`src/rtl/imm_ext_pkg.sv`:
```
// Shared types for the immediate-extension pipeline.
// Mode encodings match the 2-bit in_mode field driven by decode.
package imm_ext_pkg;

   typedef enum logic [1:0] {
      MODE_SIGN   = 2'b00,
      MODE_ZERO   = 2'b01,
      MODE_UPPER  = 2'b10,
      MODE_BRANCH = 2'b11
   } mode_t;

endpackage

```
`src/rtl/imm_ext_core.sv`:
```
// Combinational immediate extender: (imm, mode) -> OUT_W-bit operand.
// IN_W <= OUT_W-2 means the BRANCH shift never drops significant bits.
module imm_ext_core
   import imm_ext_pkg::*;
#(
   parameter int IN_W  = 16,
   parameter int OUT_W = 32
) (
   input  logic [IN_W-1:0]  imm,
   input  logic [1:0]       mode,
   output logic [OUT_W-1:0] operand
);

   logic [OUT_W-1:0] sext;

   assign sext = {{(OUT_W-IN_W){imm[IN_W-1]}}, imm};

   always_comb begin
      operand = sext;
      case (mode_t'(mode))
         MODE_SIGN:   operand = sext;
         MODE_ZERO:   operand = {{(OUT_W-IN_W){1'b0}}, imm};
         MODE_UPPER:  operand = {imm, {(OUT_W-IN_W){1'b0}}};
         MODE_BRANCH: operand = {sext[OUT_W-3:0], 2'b00};
         default:     operand = sext;
      endcase
   end

endmodule

```
`src/rtl/imm_ext_pipe.sv`:
```
// Immediate-extension stage: extends at acceptance and carries the finished
// operand plus tag through a two-entry skid buffer with flush.
module imm_ext_pipe
   import imm_ext_pkg::*;
#(
   parameter int IN_W  = 16,
   parameter int OUT_W = 32,
   parameter int TAG_W = 5
) (
   input  logic             clk,
   input  logic             rst,
   input  logic             flush,
   input  logic             in_valid,
   output logic             in_ready,
   input  logic [IN_W-1:0]  in_imm,
   input  logic [1:0]       in_mode,
   input  logic [TAG_W-1:0] in_tag,
   output logic             out_valid,
   input  logic             out_ready,
   output logic [OUT_W-1:0] out_data,
   output logic [TAG_W-1:0] out_tag
);

   logic [OUT_W-1:0] ext_operand;

   logic             main_valid_q, main_valid_d;
   logic [OUT_W-1:0] main_data_q,  main_data_d;
   logic [TAG_W-1:0] main_tag_q,   main_tag_d;
   logic             skid_valid_q, skid_valid_d;
   logic [OUT_W-1:0] skid_data_q,  skid_data_d;
   logic [TAG_W-1:0] skid_tag_q,   skid_tag_d;
   logic             accept;

   imm_ext_core #(.IN_W(IN_W), .OUT_W(OUT_W)) u_core (
      .imm     (in_imm),
      .mode    (in_mode),
      .operand (ext_operand)
   );

   // Ready comes from registered state only, so no out_ready -> in_ready path.
   assign in_ready  = !skid_valid_q;
   assign accept    = in_valid && in_ready && !flush;
   assign out_valid = main_valid_q;
   assign out_data  = main_data_q;
   assign out_tag   = main_tag_q;

   always_comb begin
      main_valid_d = main_valid_q;
      main_data_d  = main_data_q;
      main_tag_d   = main_tag_q;
      skid_valid_d = skid_valid_q;
      skid_data_d  = skid_data_q;
      skid_tag_d   = skid_tag_q;
      if (flush) begin
         // Payload is left untouched; only the valid bits are squashed.
         main_valid_d = 1'b0;
         skid_valid_d = 1'b0;
      end else if (skid_valid_q) begin
         if (out_ready) begin
            main_data_d  = skid_data_q;
            main_tag_d   = skid_tag_q;
            skid_valid_d = 1'b0;
         end
      end else if (accept) begin
         if (!main_valid_q || out_ready) begin
            main_valid_d = 1'b1;
            main_data_d  = ext_operand;
            main_tag_d   = in_tag;
         end else begin
            skid_valid_d = 1'b1;
            skid_data_d  = ext_operand;
            skid_tag_d   = in_tag;
         end
      end else if (main_valid_q && out_ready) begin
         main_valid_d = 1'b0;
      end
   end

   always_ff @(posedge clk) begin
      if (rst) begin
         main_valid_q <= 1'b0;
         main_data_q  <= '0;
         main_tag_q   <= '0;
         skid_valid_q <= 1'b0;
         skid_data_q  <= '0;
         skid_tag_q   <= '0;
      end else begin
         main_valid_q <= main_valid_d;
         main_data_q  <= main_data_d;
         main_tag_q   <= main_tag_d;
         skid_valid_q <= skid_valid_d;
         skid_data_q  <= skid_data_d;
         skid_tag_q   <= skid_tag_d;
      end
   end

endmodule

```
`config.mk`:
```
export PLATFORM = asap7
export DESIGN_NAME = imm_ext_pipe
export DESIGN_NICKNAME = d
export VERILOG_FILES = /design/src/rtl/imm_ext_pkg.sv /design/src/rtl/imm_ext_core.sv /design/src/rtl/imm_ext_pipe.sv
export SDC_FILE = /design/constraint.sdc
export NUM_CORES = 1
export LEC_CHECK = 0
export ABC_AREA = 1
export BUFFER_PORTS_ARGS = -buffer_cell BUFx2_ASAP7_75t_R
export CORE_MARGIN = 1
export CORE_UTILIZATION = 59
export CORNER = WC
export DETAILED_ROUTE_END_ITERATION = 16
export PLACE_DENSITY = 0.82
export SLEW_MARGIN = 10
export SYNTH_ARGS = -nofsm -noshare
export SYNTH_HDL_FRONTEND = slang
export SYNTH_HIERARCHICAL = 1
export SYNTH_MINIMUM_KEEP_SIZE = 0
export SYNTH_SLANG_ARGS = --single-unit
export TNS_END_PERCENT = 100
```
`constraint.sdc`:
```
# times in ps, capacitances in fF
create_clock -name clk -period 420 [get_ports clk]
set_input_delay 42 -clock clk [delete_from_list [all_inputs] [get_ports clk]]
set_output_delay 42 -clock clk [all_outputs]
set_load 10 [all_outputs]
```
==> metrics.md, run 1 <==
| Metric | Value |
|---|---|
| R2r setup slk | `13 ps` |
| DRC | `0` |
| P&R area growth vs syn | `5.86%` |
| Die ar. | `174 um2` |
| Hold_sp | `rst` |
| I/O Buffers | `66` |
| Slew headroom | `17.1%` |
| # fillers | `658` |
| Largest net degree at the start of global routing | `49` |
| Critical Path RT | `503 ps` |
| Total power | `0.372 mW` |
| Root buffer cell | `BUFx4` |
| Core area | `124 um2` |
| Layout Utilization | `63.4%` |
| Leakage power | `910 nW` |
| Post-route ant nets | `0` |
| Row cnt | `41` |
| R2R Path Start | `skid_valid_q` |
| Critical-path cell with the highest stage delay | `DFFHQNx3` |
| Crit path DAT | `490 ps` |
| Crit-path cells | `BUFx5, NAND2x1, OAI21x1, NAND3x1, AOI21x1` |
| Cts bufs inserted | `9` |
| # IOs | `67` |
| H-tree Lvls | `3` |
| Clk sinks | `76` |
| Non-Filler Instances | `694` |
| Via count | `4643` |
| Skew-Pair Late Insertion Delay | `93 ps` |
| Total routed wirelength | `1240 um` |
| Setup crit end kind | `flip-flop` |
| Syn avg cell area | `0.135 um2` |
| Post-Syn Nets | `578` |
| Count of cell types in the netlist | `22` |
| # diodes | `0` |
| Max Fclk | `2460 MHz` |
| First-pass GRT wire length | `2110 um` |
| Min-Delay Path Depth | `4` |
| Placed instance area | `76.0 um2` |
| Max Cap Violations | `0` |
| Dpl hpwl | `930 um` |
| R2R depth | `5` |
| Status | `finished clean` |
| Chip Width | `13.2 um` |
| CP peak stage delay | `133 ps` |
| Setup TNS Final | `0 ps` |
| Number of global-route vias before repair | `4511` |
| Placed Instances | `671` |
| Clk buf depth | `2` |
| Async set-reset flop share out of synthesis | `0%` |
| Post-Syn Area | `74.1 um2` |
| Share of layout cells above drive strength 1 | `29.6%` |
| Final setup violation count | `0` |
| DR pass1 iterations | `5` |
| Yosys reg bits | `76` |
| Synthesized netlist cell count | `550` |
| CTS tree | `built` |
| Tmin final | `407 ps` |
| Max-slew violation count | `0` |
| GR Overflow Total | `0` |
| Pwr/cell area | `4750 nW/um2` |
| Worst hold slack | `11.8 ps` |
| Final Hold Fails | `0` |
| Hold Path End | `skid_data_q[1]` |
| Die Ht | `13.2 um` |
| Tcrit/Tclk final | `96.9%` |
| Post-DR vias/cell | `6.69` |
| Yosys warning count | `33` |
| Fin nets | `635` |
| Worst min-delay path class | `in -> reg` |
| Setup CP Type | `reg -> reg` |
| Post-synth top flop | `DFFHQNx1` |
| Pre-CTS setup slack | `28.8 ps` |
| All-Layer GR Usage | `9.32%` |
| Slew of the pin with the lowest slew margin | `265 ps` |
| Initial DRC Count | `74` |
| Skew final | `5.66 ps` |
| WL/cell | `1.79 um` |
| Worst Slack Setup Final | `13.2 ps` |
| RSZ-0062 raised after global routing | `false` |
| R2R Path End | `out_data[17]` |
| Worst vdd ir | `3.11 mV` |
| Initial Utilization | `59.9%` |
| Worst setup SP type | `flip-flop` |
| CP Max Fanout | `48` |
| CTS clk-pin slew, worst paths | `34 ps` |
| GPL Wtd Cong | `0.565` |
| Finished layout cell area | `78.4 um2` |
| Register area share after synthesis | `29.9%` |
==> sequential cells by signal, summed over array words and instances, names as in the netlist <==
signal        count
out_valid         1
skid_data_q      32
skid_tag_q        5
out_data         32
skid_valid_q      1
out_tag           5
==> cells by family (layout without fill, tap and decap cells) <==
group,after synthesis,count (layout),synth area share [%]
buf+inv,112,174,13.9
compound gates,184,184,29.5
simple gates,178,178,26.7
flops,76,76,29.9
==> repair_timing <==
item | 4_1_cts | 5_1_grt
endpoints found under the hold margin | 6 | 0
setup endpoints to repair | 1 | 0
setup buffers | 0 | 0
gates resized for setup | 5 | 0
hold buffers | 7 | 0
==> cell usage after synthesis (14+ instances only) <==
cell type | instances | area share, %
INVx1 | 60 | 3.5
OAI21x1 | 128 | 20
AOI21x1 | 39 | 6.1
NAND2x1 | 57 | 6.7
BUFx2 | 14 | 1.4
AND2x2 | 36 | 4.3
NAND3x1 | 37 | 8.0
NOR2x2 | 22 | 4.3
NOR2x1 | 22 | 2.6
BUFx12f | 14 | 5.0
OAI22x1 | 14 | 2.8
DFFHQNx1 | 76 | 30
==> cell usage in the layout, fill, tap and decap left out, drive strengths merged <==
cell type,netlist,routed
AND2,38,38
AOI21,39,39
BUF,48,108
DFFHQN,76,76
INV,64,66
NAND2,59,59
NAND3,37,37
NOR2,44,44
OA21,2,2
OA211,1,1
OAI21,128,128
OAI22,14,14
==> worst max-delay path: cells and delay by family (launching register included) <==
kind,cells,cell delay [ps]
AO/OA/AOI/OAI,2,49
buffers and inverters,1,89
AND/OR/NAND/NOR,2,96
flip-flops,1,133
==> how the worst max path moves through the flow <==
stage | slack [ps] | endpoint | start | cells past startpoint
2_1_floorplan | 20 | skid_data_q[19] | skid_valid_q | 8
3_5_place_dp | 29 | out_data[30] | skid_valid_q | 5
4_1_cts | 14 | in_ready | skid_valid_q | 2
5_1_grt | 3 | in_ready | skid_valid_q | 2
3_3_place_gp | 34 | out_data[30] | skid_valid_q | 5
6_report | 13 | out_data[17] | skid_valid_q | 5
==> power breakdown <==
group          leakage [nW]  internal (mW)  switching [mW]
Clock                  32.5         0.0602          0.0573
Sequential              194          0.173         0.00115
Combinational           683         0.0236          0.0566
Total                   910          0.257           0.115
==> layer usage <==
layer | track usage [%] | routed length, um | vias up | part of all wire [%]
M1 | - | - | 1891 | -
M6 | 0 | 0 | 0 | 0
M3 | 18.3 | 615 | 206 | 50
M7 | 0 | 0 | - | 0
M2 | 20.7 | 460 | 2492 | 37
M5 | 3.70 | 54 | 0 | 4.3
M4 | 3.07 | 112 | 54 | 9.0
==> final cells by class <==
| class | count | area [um2] | share of cell area (%) |
|---|---|---|---|
| Timing Repair Buffer | 94 | 7.41 | 9.44 |
| Clock inverter | 2 | 0.146 | 0.186 |
| Sequential cell | 76 | 22.2 | 28.3 |
| Clock buffer | 14 | 1.72 | 2.19 |
| Multi-Input combinational cell | 362 | 41.6 | 53.1 |
| Inverter | 64 | 2.96 | 3.77 |
| Tap cell | 82 | 2.39 | 3.05 |
(Power assumes the default switching activity.)
==> run 2: changes to the inputs <==
==> constraint.sdc (replaced) <==
# times in ps, capacitances in fF
create_clock -name clk -period 420 [get_ports clk]
set_input_delay 84 -clock clk [delete_from_list [all_inputs] [get_ports clk]]
set_output_delay 84 -clock clk [all_outputs]
set_load 10 [all_outputs]
==> run 2 against run 1 <==
Clock skew fell by 0.85 ps. Total power shrank 4.5%. Register-to-register slack improved by 8 ps. Core utilization decreased by 0.39 points. Wire length increased by 0.40%. Design area fell by 0.61%. Count of clock-buffer cells in the layout did not move. Die area is the same. Sequential share of layout area rose by 0.17 points. Combinational power shrank 0.9%. Via count is 0.99% higher. Setup slack improved by 4.0 ps.
==> metrics.md, run 2 (synthesized netlist as in run 1, its figures left out) <==
| Metric | Value |
|---|---|
| Status | `finished clean (unchanged)` |
| DRC | `0 (unchanged)` |
| Critical-path cell with the highest stage delay | `DFFHQNx3 (unchanged)` |
| DR pass1 iterations | `4 (was 5)` |
| Hold-fix buffers, CTS | `0 (was 7)` |
| Leakage power | `906 nW (was 910 nW)` |
| Most used routing layer | `M2 (unchanged)` |
| Root buffer cell | `BUFx4 (unchanged)` |
| # IOs | `67 (unchanged)` |
| Setup crit end kind | `primary output (was flip-flop)` |
| I/O Buffers | `66 (unchanged)` |
| Skew-Pair Late Insertion Delay | `93 ps (about the same)` |
| Commonest non-fill, non-tap cells in the layout | `OAI21x1 (128), DFFHQNx1 (75), BUFx2 (69) (was OAI21x1 (128), BUFx2 (79), DFFHQNx1 (75))` |
| Skew final | `4.82 ps (was 5.66 ps)` |
| Cts bufs inserted | `9 (unchanged)` |
| Die ar. | `174 um2 (unchanged)` |
| Post-DR vias/cell | `6.84 (was 6.69)` |
| CP peak stage delay | `125 ps (was 133 ps)` |
| GPL Wtd Cong | `0.566 (was 0.565)` |
| RSZ-0062 raised after global routing | `false (unchanged)` |
| Dpl hpwl | `918 um (was 930 um)` |
| Initial Utilization | `59.9% (unchanged)` |
| # diodes | `0 (unchanged)` |
| CTS clk-pin slew, worst paths | `35 ps (was 34 ps)` |
| Final setup violation count | `0 (unchanged)` |
| Post-route ant nets | `0 (unchanged)` |
| Chip Width | `13.2 um (unchanged)` |
| Initial DRC Count | `86 (was 74)` |
| Largest net degree at the start of global routing | `54 (was 49)` |
| Crit-path cells | `BUFx16f, BUFx4f (was BUFx5, NAND2x1, OAI21x1, NAND3x1, AOI21x1)` |
| Clk buf depth | `2 (unchanged)` |
| First-pass GRT wire length | `2070 um (was 2110 um)` |
| GR Layer Usage M4 | `2.51% (was 3.07%)` |
| Share of layout cells above drive strength 1 | `28.6% (was 29.6%)` |
| Slew of the pin with the lowest slew margin | `159 ps (was 265 ps)` |
| All-Layer GR Usage | `9.01% (was 9.32%)` |
| Worst min-delay path class | `in -> reg (unchanged)` |
| Setup TNS Final | `0 ps (unchanged)` |
| H-tree Lvls | `3 (unchanged)` |
| Row cnt | `41 (unchanged)` |
| P&R area growth vs syn | `5.21% (was 5.86%)` |
| Via count | `4689 (was 4643)` |
| CP Max Fanout | `27 (was 48)` |
| Total routed wirelength | `1250 um (was 1240 um)` |
| Tcrit/Tclk final | `95.9% (was 96.9%)` |
| Fin nets | `628 (was 635)` |
| Max-slew violation count | `0 (unchanged)` |
| Die Ht | `13.2 um (unchanged)` |
| GRT M3 Usage | `18.1% (was 18.3%)` |
| WL/cell | `1.82 um (was 1.79 um)` |
| Pwr/cell area | `4560 nW/um2 (was 4750 nW/um2)` |
| Commonest non-fill, non-tap cell in the layout | `OAI21x1 (unchanged)` |
| Final Hold Fails | `0 (unchanged)` |
| Number of global-route vias before repair | `4599 (was 4511)` |
| GR Overflow Total | `0 (unchanged)` |
| Clk sinks | `76 (unchanged)` |
| Total power | `0.356 mW (was 0.372 mW)` |
| Crit path DAT | `319 ps (was 490 ps)` |
| Setup CP Type | `reg -> out (was reg -> reg)` |
| Max Cap Violations | `0 (unchanged)` |
| Worst vdd ir | `2.87 mV (was 3.11 mV)` |
| CTS tree | `built (unchanged)` |
| Slew headroom | `50.3% (was 17.1%)` |
| Critical Path RT | `336 ps (was 503 ps)` |
| Worst setup SP type | `flip-flop (unchanged)` |
| M2 Usage GRT | `20.1% (was 20.7%)` |
| Max Fclk | `2480 MHz (was 2460 MHz)` |
| Core area | `124 um2 (unchanged)` |
| # fillers | `660 (was 658)` |
| Tmin final | `403 ps (was 407 ps)` |
## run 2: worst paths after layout
check | start | endpoint | slack, ps | depth (start not counted)
min | in_tag[0] | skid_tag_q[0] | 28 | 3
max reg2reg | skid_valid_q | skid_tag_q[1] | 22 | 7
min reg2reg | out_data[22] | out_data[22] | 93 | 3
max | skid_valid_q | in_ready | 17 | 2
## run 2: cell type report
class | instances | area, um2 | area share [%]
clock inverters | 1 | 0.0729 | 0.0935
multi-input cells | 362 | 41.6 | 53.4
flip-flops and latches | 76 | 22.2 | 28.5
well taps | 82 | 2.39 | 3.07
repair buffers | 87 | 7.30 | 9.37
inverters | 64 | 2.96 | 3.80
clock buffers | 14 | 1.41 | 1.81
## run 2: where the power goes
part / internal [mW] / switching, mW
Clock: 0.0446 / 0.0567
Sequential: 0.173 / 0.00113
Combinational: 0.0232 / 0.0563
## run 2: what timing repair did
item,CTS,global route
setup buffers,1,0
endpoints found under the setup margin,1,10
cloned,0,1
resized for setup,5,2
## run 2: worst max-delay path, delay by kind of cell, from the launching register on
kind | cells | cell delay, ps
buffers and inverters | 2 | 100
flip-flops | 1 | 125
## run 2: per-layer routing
metal	up-vias	routed length [um]
M1	1876	-
M2	2563	490
M3	200	622
M4	50	92
M5	0	42
M6	0	0
M7	-	0
## run 2: per-stage QoR
stage / setup slack [ps] / area, um2 / utilization, % / instances / hold slack (ps)
4_1_cts: 2.54 / 77.7 / 62.8 / 685 / 27.0
3_3_place_gp: 17.8 / 76.0 / 61.4 / 669 / 92.9
3_5_place_dp: 16.0 / 76.0 / 61.4 / 669 / 93.6
6_report: 17.2 / 78.0 / 63.0 / 686 / 28.5
2_1_floorplan: 19.6 / 74.1 / - / 550 / 98.8
5_1_grt: 3.16 / 78.0 / 63.0 / 686 / 22.5
==> run 3: changes to the inputs <==
--- a/config.mk
+++ b/config.mk
@@ -8,10 +8,10 @@
 export ABC_AREA = 1
 export BUFFER_PORTS_ARGS = -buffer_cell BUFx2_ASAP7_75t_R
 export CORE_MARGIN = 1
-export CORE_UTILIZATION = 59
+export CORE_UTILIZATION = 54
 export CORNER = WC
 export DETAILED_ROUTE_END_ITERATION = 16
-export PLACE_DENSITY = 0.82
+export PLACE_DENSITY = 0.79
 export SLEW_MARGIN = 10
 export SYNTH_ARGS = -nofsm -noshare
 export SYNTH_HDL_FRONTEND = slang
==> constraint.sdc (replaced) <==
# times in ps, capacitances in fF
create_clock -name clk -period 350 [get_ports clk]
set_input_delay 70 -clock clk [delete_from_list [all_inputs] [get_ports clk]]
set_output_delay 70 -clock clk [all_outputs]
set_load 10 [all_outputs]
==> run 3 against run 2 <==
The run now ends with setup timing unresolved. Flip-flop and latch count unchanged. Critical path depth increased by 5. Cell count increased by 3.2%. Register-to-register slack got worse by 31 ps. Setup slack got worse by 27 ps. Wire length decreased by 1.3%. Global-route usage decreased by 0.66 points. Die area increased by 7.8%. Worst hold slack got worse by 15 ps. Sequential power increased by 20%. Total power increased by 35%. First-iteration DRC count decreased by 16%. Critical endpoint is now skid_data_q[21].
==> metrics.md, run 3 (synthesized netlist as in run 1, its figures left out) <==
| Metric | Value |
|---|---|
| Skew final | `6.71 ps (was 4.82 ps)` |
| Total routed wirelength | `1230 um (was 1250 um)` |
| # diodes | `0 (unchanged)` |
| Max Fclk | `2780 MHz` |
| CP Max Fanout | `32 (was 27)` |
| Pre-CTS setup slack | `-14.4 ps (was 16.0 ps)` |
| Dpl hpwl | `948 um (was 918 um)` |
| CTS clk-pin slew, worst paths | `39 ps (was 35 ps)` |
| H-tree Lvls | `3 (unchanged)` |
| DR pass1 iterations | `2 (was 4)` |
| Crit-path leading delay family | `flip-flops (unchanged)` |
| DRC | `0 (unchanged)` |
| Commonest non-fill, non-tap cells in the layout | `OAI21x1 (128), DFFHQNx1 (75), BUFx2 (69) (unchanged)` |
| Worst min-delay path class | `in -> reg (unchanged)` |
| Row cnt | `43 (was 41)` |
| Clk buf depth | `2 (unchanged)` |
| Worst Slack Setup Final | `-9.48 ps (was 17.2 ps)` |
| Tcrit/Tclk final | `103%` |
| Non-Filler Instances | `708 (was 686)` |
| Most frequent CP cell | `NOR2x2` |
| Post-DR vias/cell | `6.52 (was 6.84)` |
| # fillers | `722 (was 660)` |
| Post-route ant nets | `0 (unchanged)` |
| Worst setup SP type | `flip-flop (unchanged)` |
| Initial DRC Count | `72 (was 86)` |
| RSZ-0062 raised after global routing | `true (was false)` |
| Core area | `135 um2 (was 124 um2)` |
| Crit-path cells | `BUFx6f, INVx5, NOR2x2, NAND2x2, BUFx12f, OAI21x1, NOR2x2 (was BUFx16f, BUFx4f)` |
| Placed Instances | `689 (was 669)` |
| Wire length on M3 | `632 um (was 622 um)` |
| Max-slew violation count | `0 (unchanged)` |
| Wire length on M2 | `483 um (was 490 um)` |
| Critical-path cell with the highest stage delay | `DFFHQNx3 (unchanged)` |
| Root buffer cell | `BUFx4 (unchanged)` |
| Initial Utilization | `54.7% (was 59.9%)` |
| Max Cap Violations | `0 (unchanged)` |
| Cts bufs inserted | `9 (unchanged)` |
| Final setup violation count | `57 (was 0)` |
| Crit path DAT | `432 ps (was 319 ps)` |
| Tmin final | `359 ps` |
| Worst vdd ir | `3.50 mV (was 2.87 mV)` |
| Setup crit end kind | `flip-flop (was primary output)` |
| Slew headroom | `22.7% (was 50.3%)` |
| Layout Utilization | `61.0% (was 63.0%)` |
| Hold-fix buffers, CTS | `0 (unchanged)` |
| CTS tree | `built (unchanged)` |
| WP buf/inv | `3 (was 2)` |
| I/O Buffers | `66 (unchanged)` |
| Commonest non-fill, non-tap cell in the layout | `OAI21x1 (unchanged)` |
| GR Overflow Total | `0 (unchanged)` |
| Number of global-route vias before repair | `4491 (was 4599)` |
| Clk sinks | `76 (unchanged)` |
| WL/cell | `1.74 um (was 1.82 um)` |
| R2r setup slk | `-9 ps (was 22 ps)` |
| P&R area growth vs syn | `11.5% (was 5.21%)` |
| Chip Width | `13.7 um (was 13.2 um)` |
| Failing checks | `setup timing` |
| Largest net degree at the start of global routing | `38 (was 54)` |
| All-Layer GR Usage | `8.36% (was 9.01%)` |
| Pwr/cell area | `5800 nW/um2 (was 4560 nW/um2)` |
| Die ar. | `188 um2 (was 174 um2)` |
| First-pass GRT wire length | `2080 um (was 2070 um)` |
| Share of layout cells above drive strength 1 | `33.0% (was 28.6%)` |
| CP peak stage delay | `124 ps (was 125 ps)` |
| Detail Route M4 WL | `66 um (was 92 um)` |
| Final Hold Fails | `0 (unchanged)` |
| # IOs | `67 (unchanged)` |
| Die Ht | `13.7 um (was 13.2 um)` |
| Status | `complete, but fails checks (was finished clean)` |
| Fin nets | `645 (was 628)` |
| Via count | `4614 (was 4689)` |
| Leakage power | `1010 nW (was 906 nW)` |
| Setup CP Type | `reg -> reg (was reg -> out)` |
| Skew-Pair Late Insertion Delay | `93 ps (about the same)` |
| GPL Wtd Cong | `0.609 (was 0.566)` |
| Critical Path RT | `423 ps (was 336 ps)` |
| Slew of the pin with the lowest slew margin | `247 ps (was 159 ps)` |
-- run 3: changes by cell type in the layout (fill, tap and decap cells not counted), moves of 2 or more --
| cell | change |
|---|---|
| BUFx4f | -2 |
| BUFx24 | +2 |
| BUFx6f | +7 |
| NAND2x1 | -14 |
| BUFx12f | +6 |
| BUFx10 | +3 |
| NAND2x2 | +14 |
-- run 3: final timing paths --
check	from	cells past startpoint	to
worst max-delay path	skid_valid_q	7	skid_data_q[21]
worst min-delay path	in_tag[4]	3	skid_tag_q[4]
worst max register to register	skid_valid_q	7	skid_data_q[21]
worst min register to register	out_data[19]	3	out_data[19]
-- run 3: layout make-up --
type	instances	area [um2]	share of cell area (%)
Clock inverter	3	0.262	0.318
Sequential cell	76	22.2	26.8
Multi-Input combinational cell	362	42.4	51.3
Inverter	64	2.97	3.60
Clock buffer	13	1.98	2.40
Timing Repair Buffer	104	10.3	12.5
Tap cell	86	2.51	3.03
-- run 3: what timing repair did --
action | 4_1_cts | 5_1_grt
setup buffers | 2 | 1
resized for setup | 33 | 27
setup endpoints to repair | 27 | 81
pin swaps | 1 | 14
-- run 3: worst reg2reg max path, stage by stage (launching register included) --
cell and delay (ps):
DFFHQNx3 124, BUFx6f 45, INVx5 15, NOR2x2 18, NAND2x2 36, BUFx12f 46, OAI21x1 38, NOR2x2 17
-- run 3: layer usage --
| layer | GRT usage, % | part of all wire, % | up-vias |
|---|---|---|---|
| M4 | 2.21 | 5.4 | 51 |
| M5 | 3.15 | 3.9 | 0 |
| M1 | - | - | 1911 |
| M7 | 0 | 0 | - |
| M2 | 18.2 | 39 | 2490 |
| M3 | 17.1 | 51 | 162 |
| M6 | 0 | 0 | 0 |
-- run 3: per-stage QoR --
| step | TNS (ps) | power [mW] | area [um2] | hold WS [ps] |
|---|---|---|---|---|
| finish | -275 | 0.479 | 82.7 | 13.2 |
| global route | -790 | 0.492 | 82.7 | 5.55 |
| CTS | -159 | 0.478 | 81.2 | 9.98 |
| detailed placement | -260 | 0.317 | 77.7 | 93.1 |
| global placement | -181 | 0.316 | 77.7 | 92.7 |
| floorplan | -1474 | 0.305 | 74.2 | 84.8 |
-- run 3: report_power, final --
group | switching [mW] | total (mW) | internal (mW)
registers | 0.00132 | 0.209 | 0.207
clock network | 0.0750 | 0.166 | 0.0908
logic | 0.0700 | 0.105 | 0.0341
total | 0.146 | 0.479 | 0.332
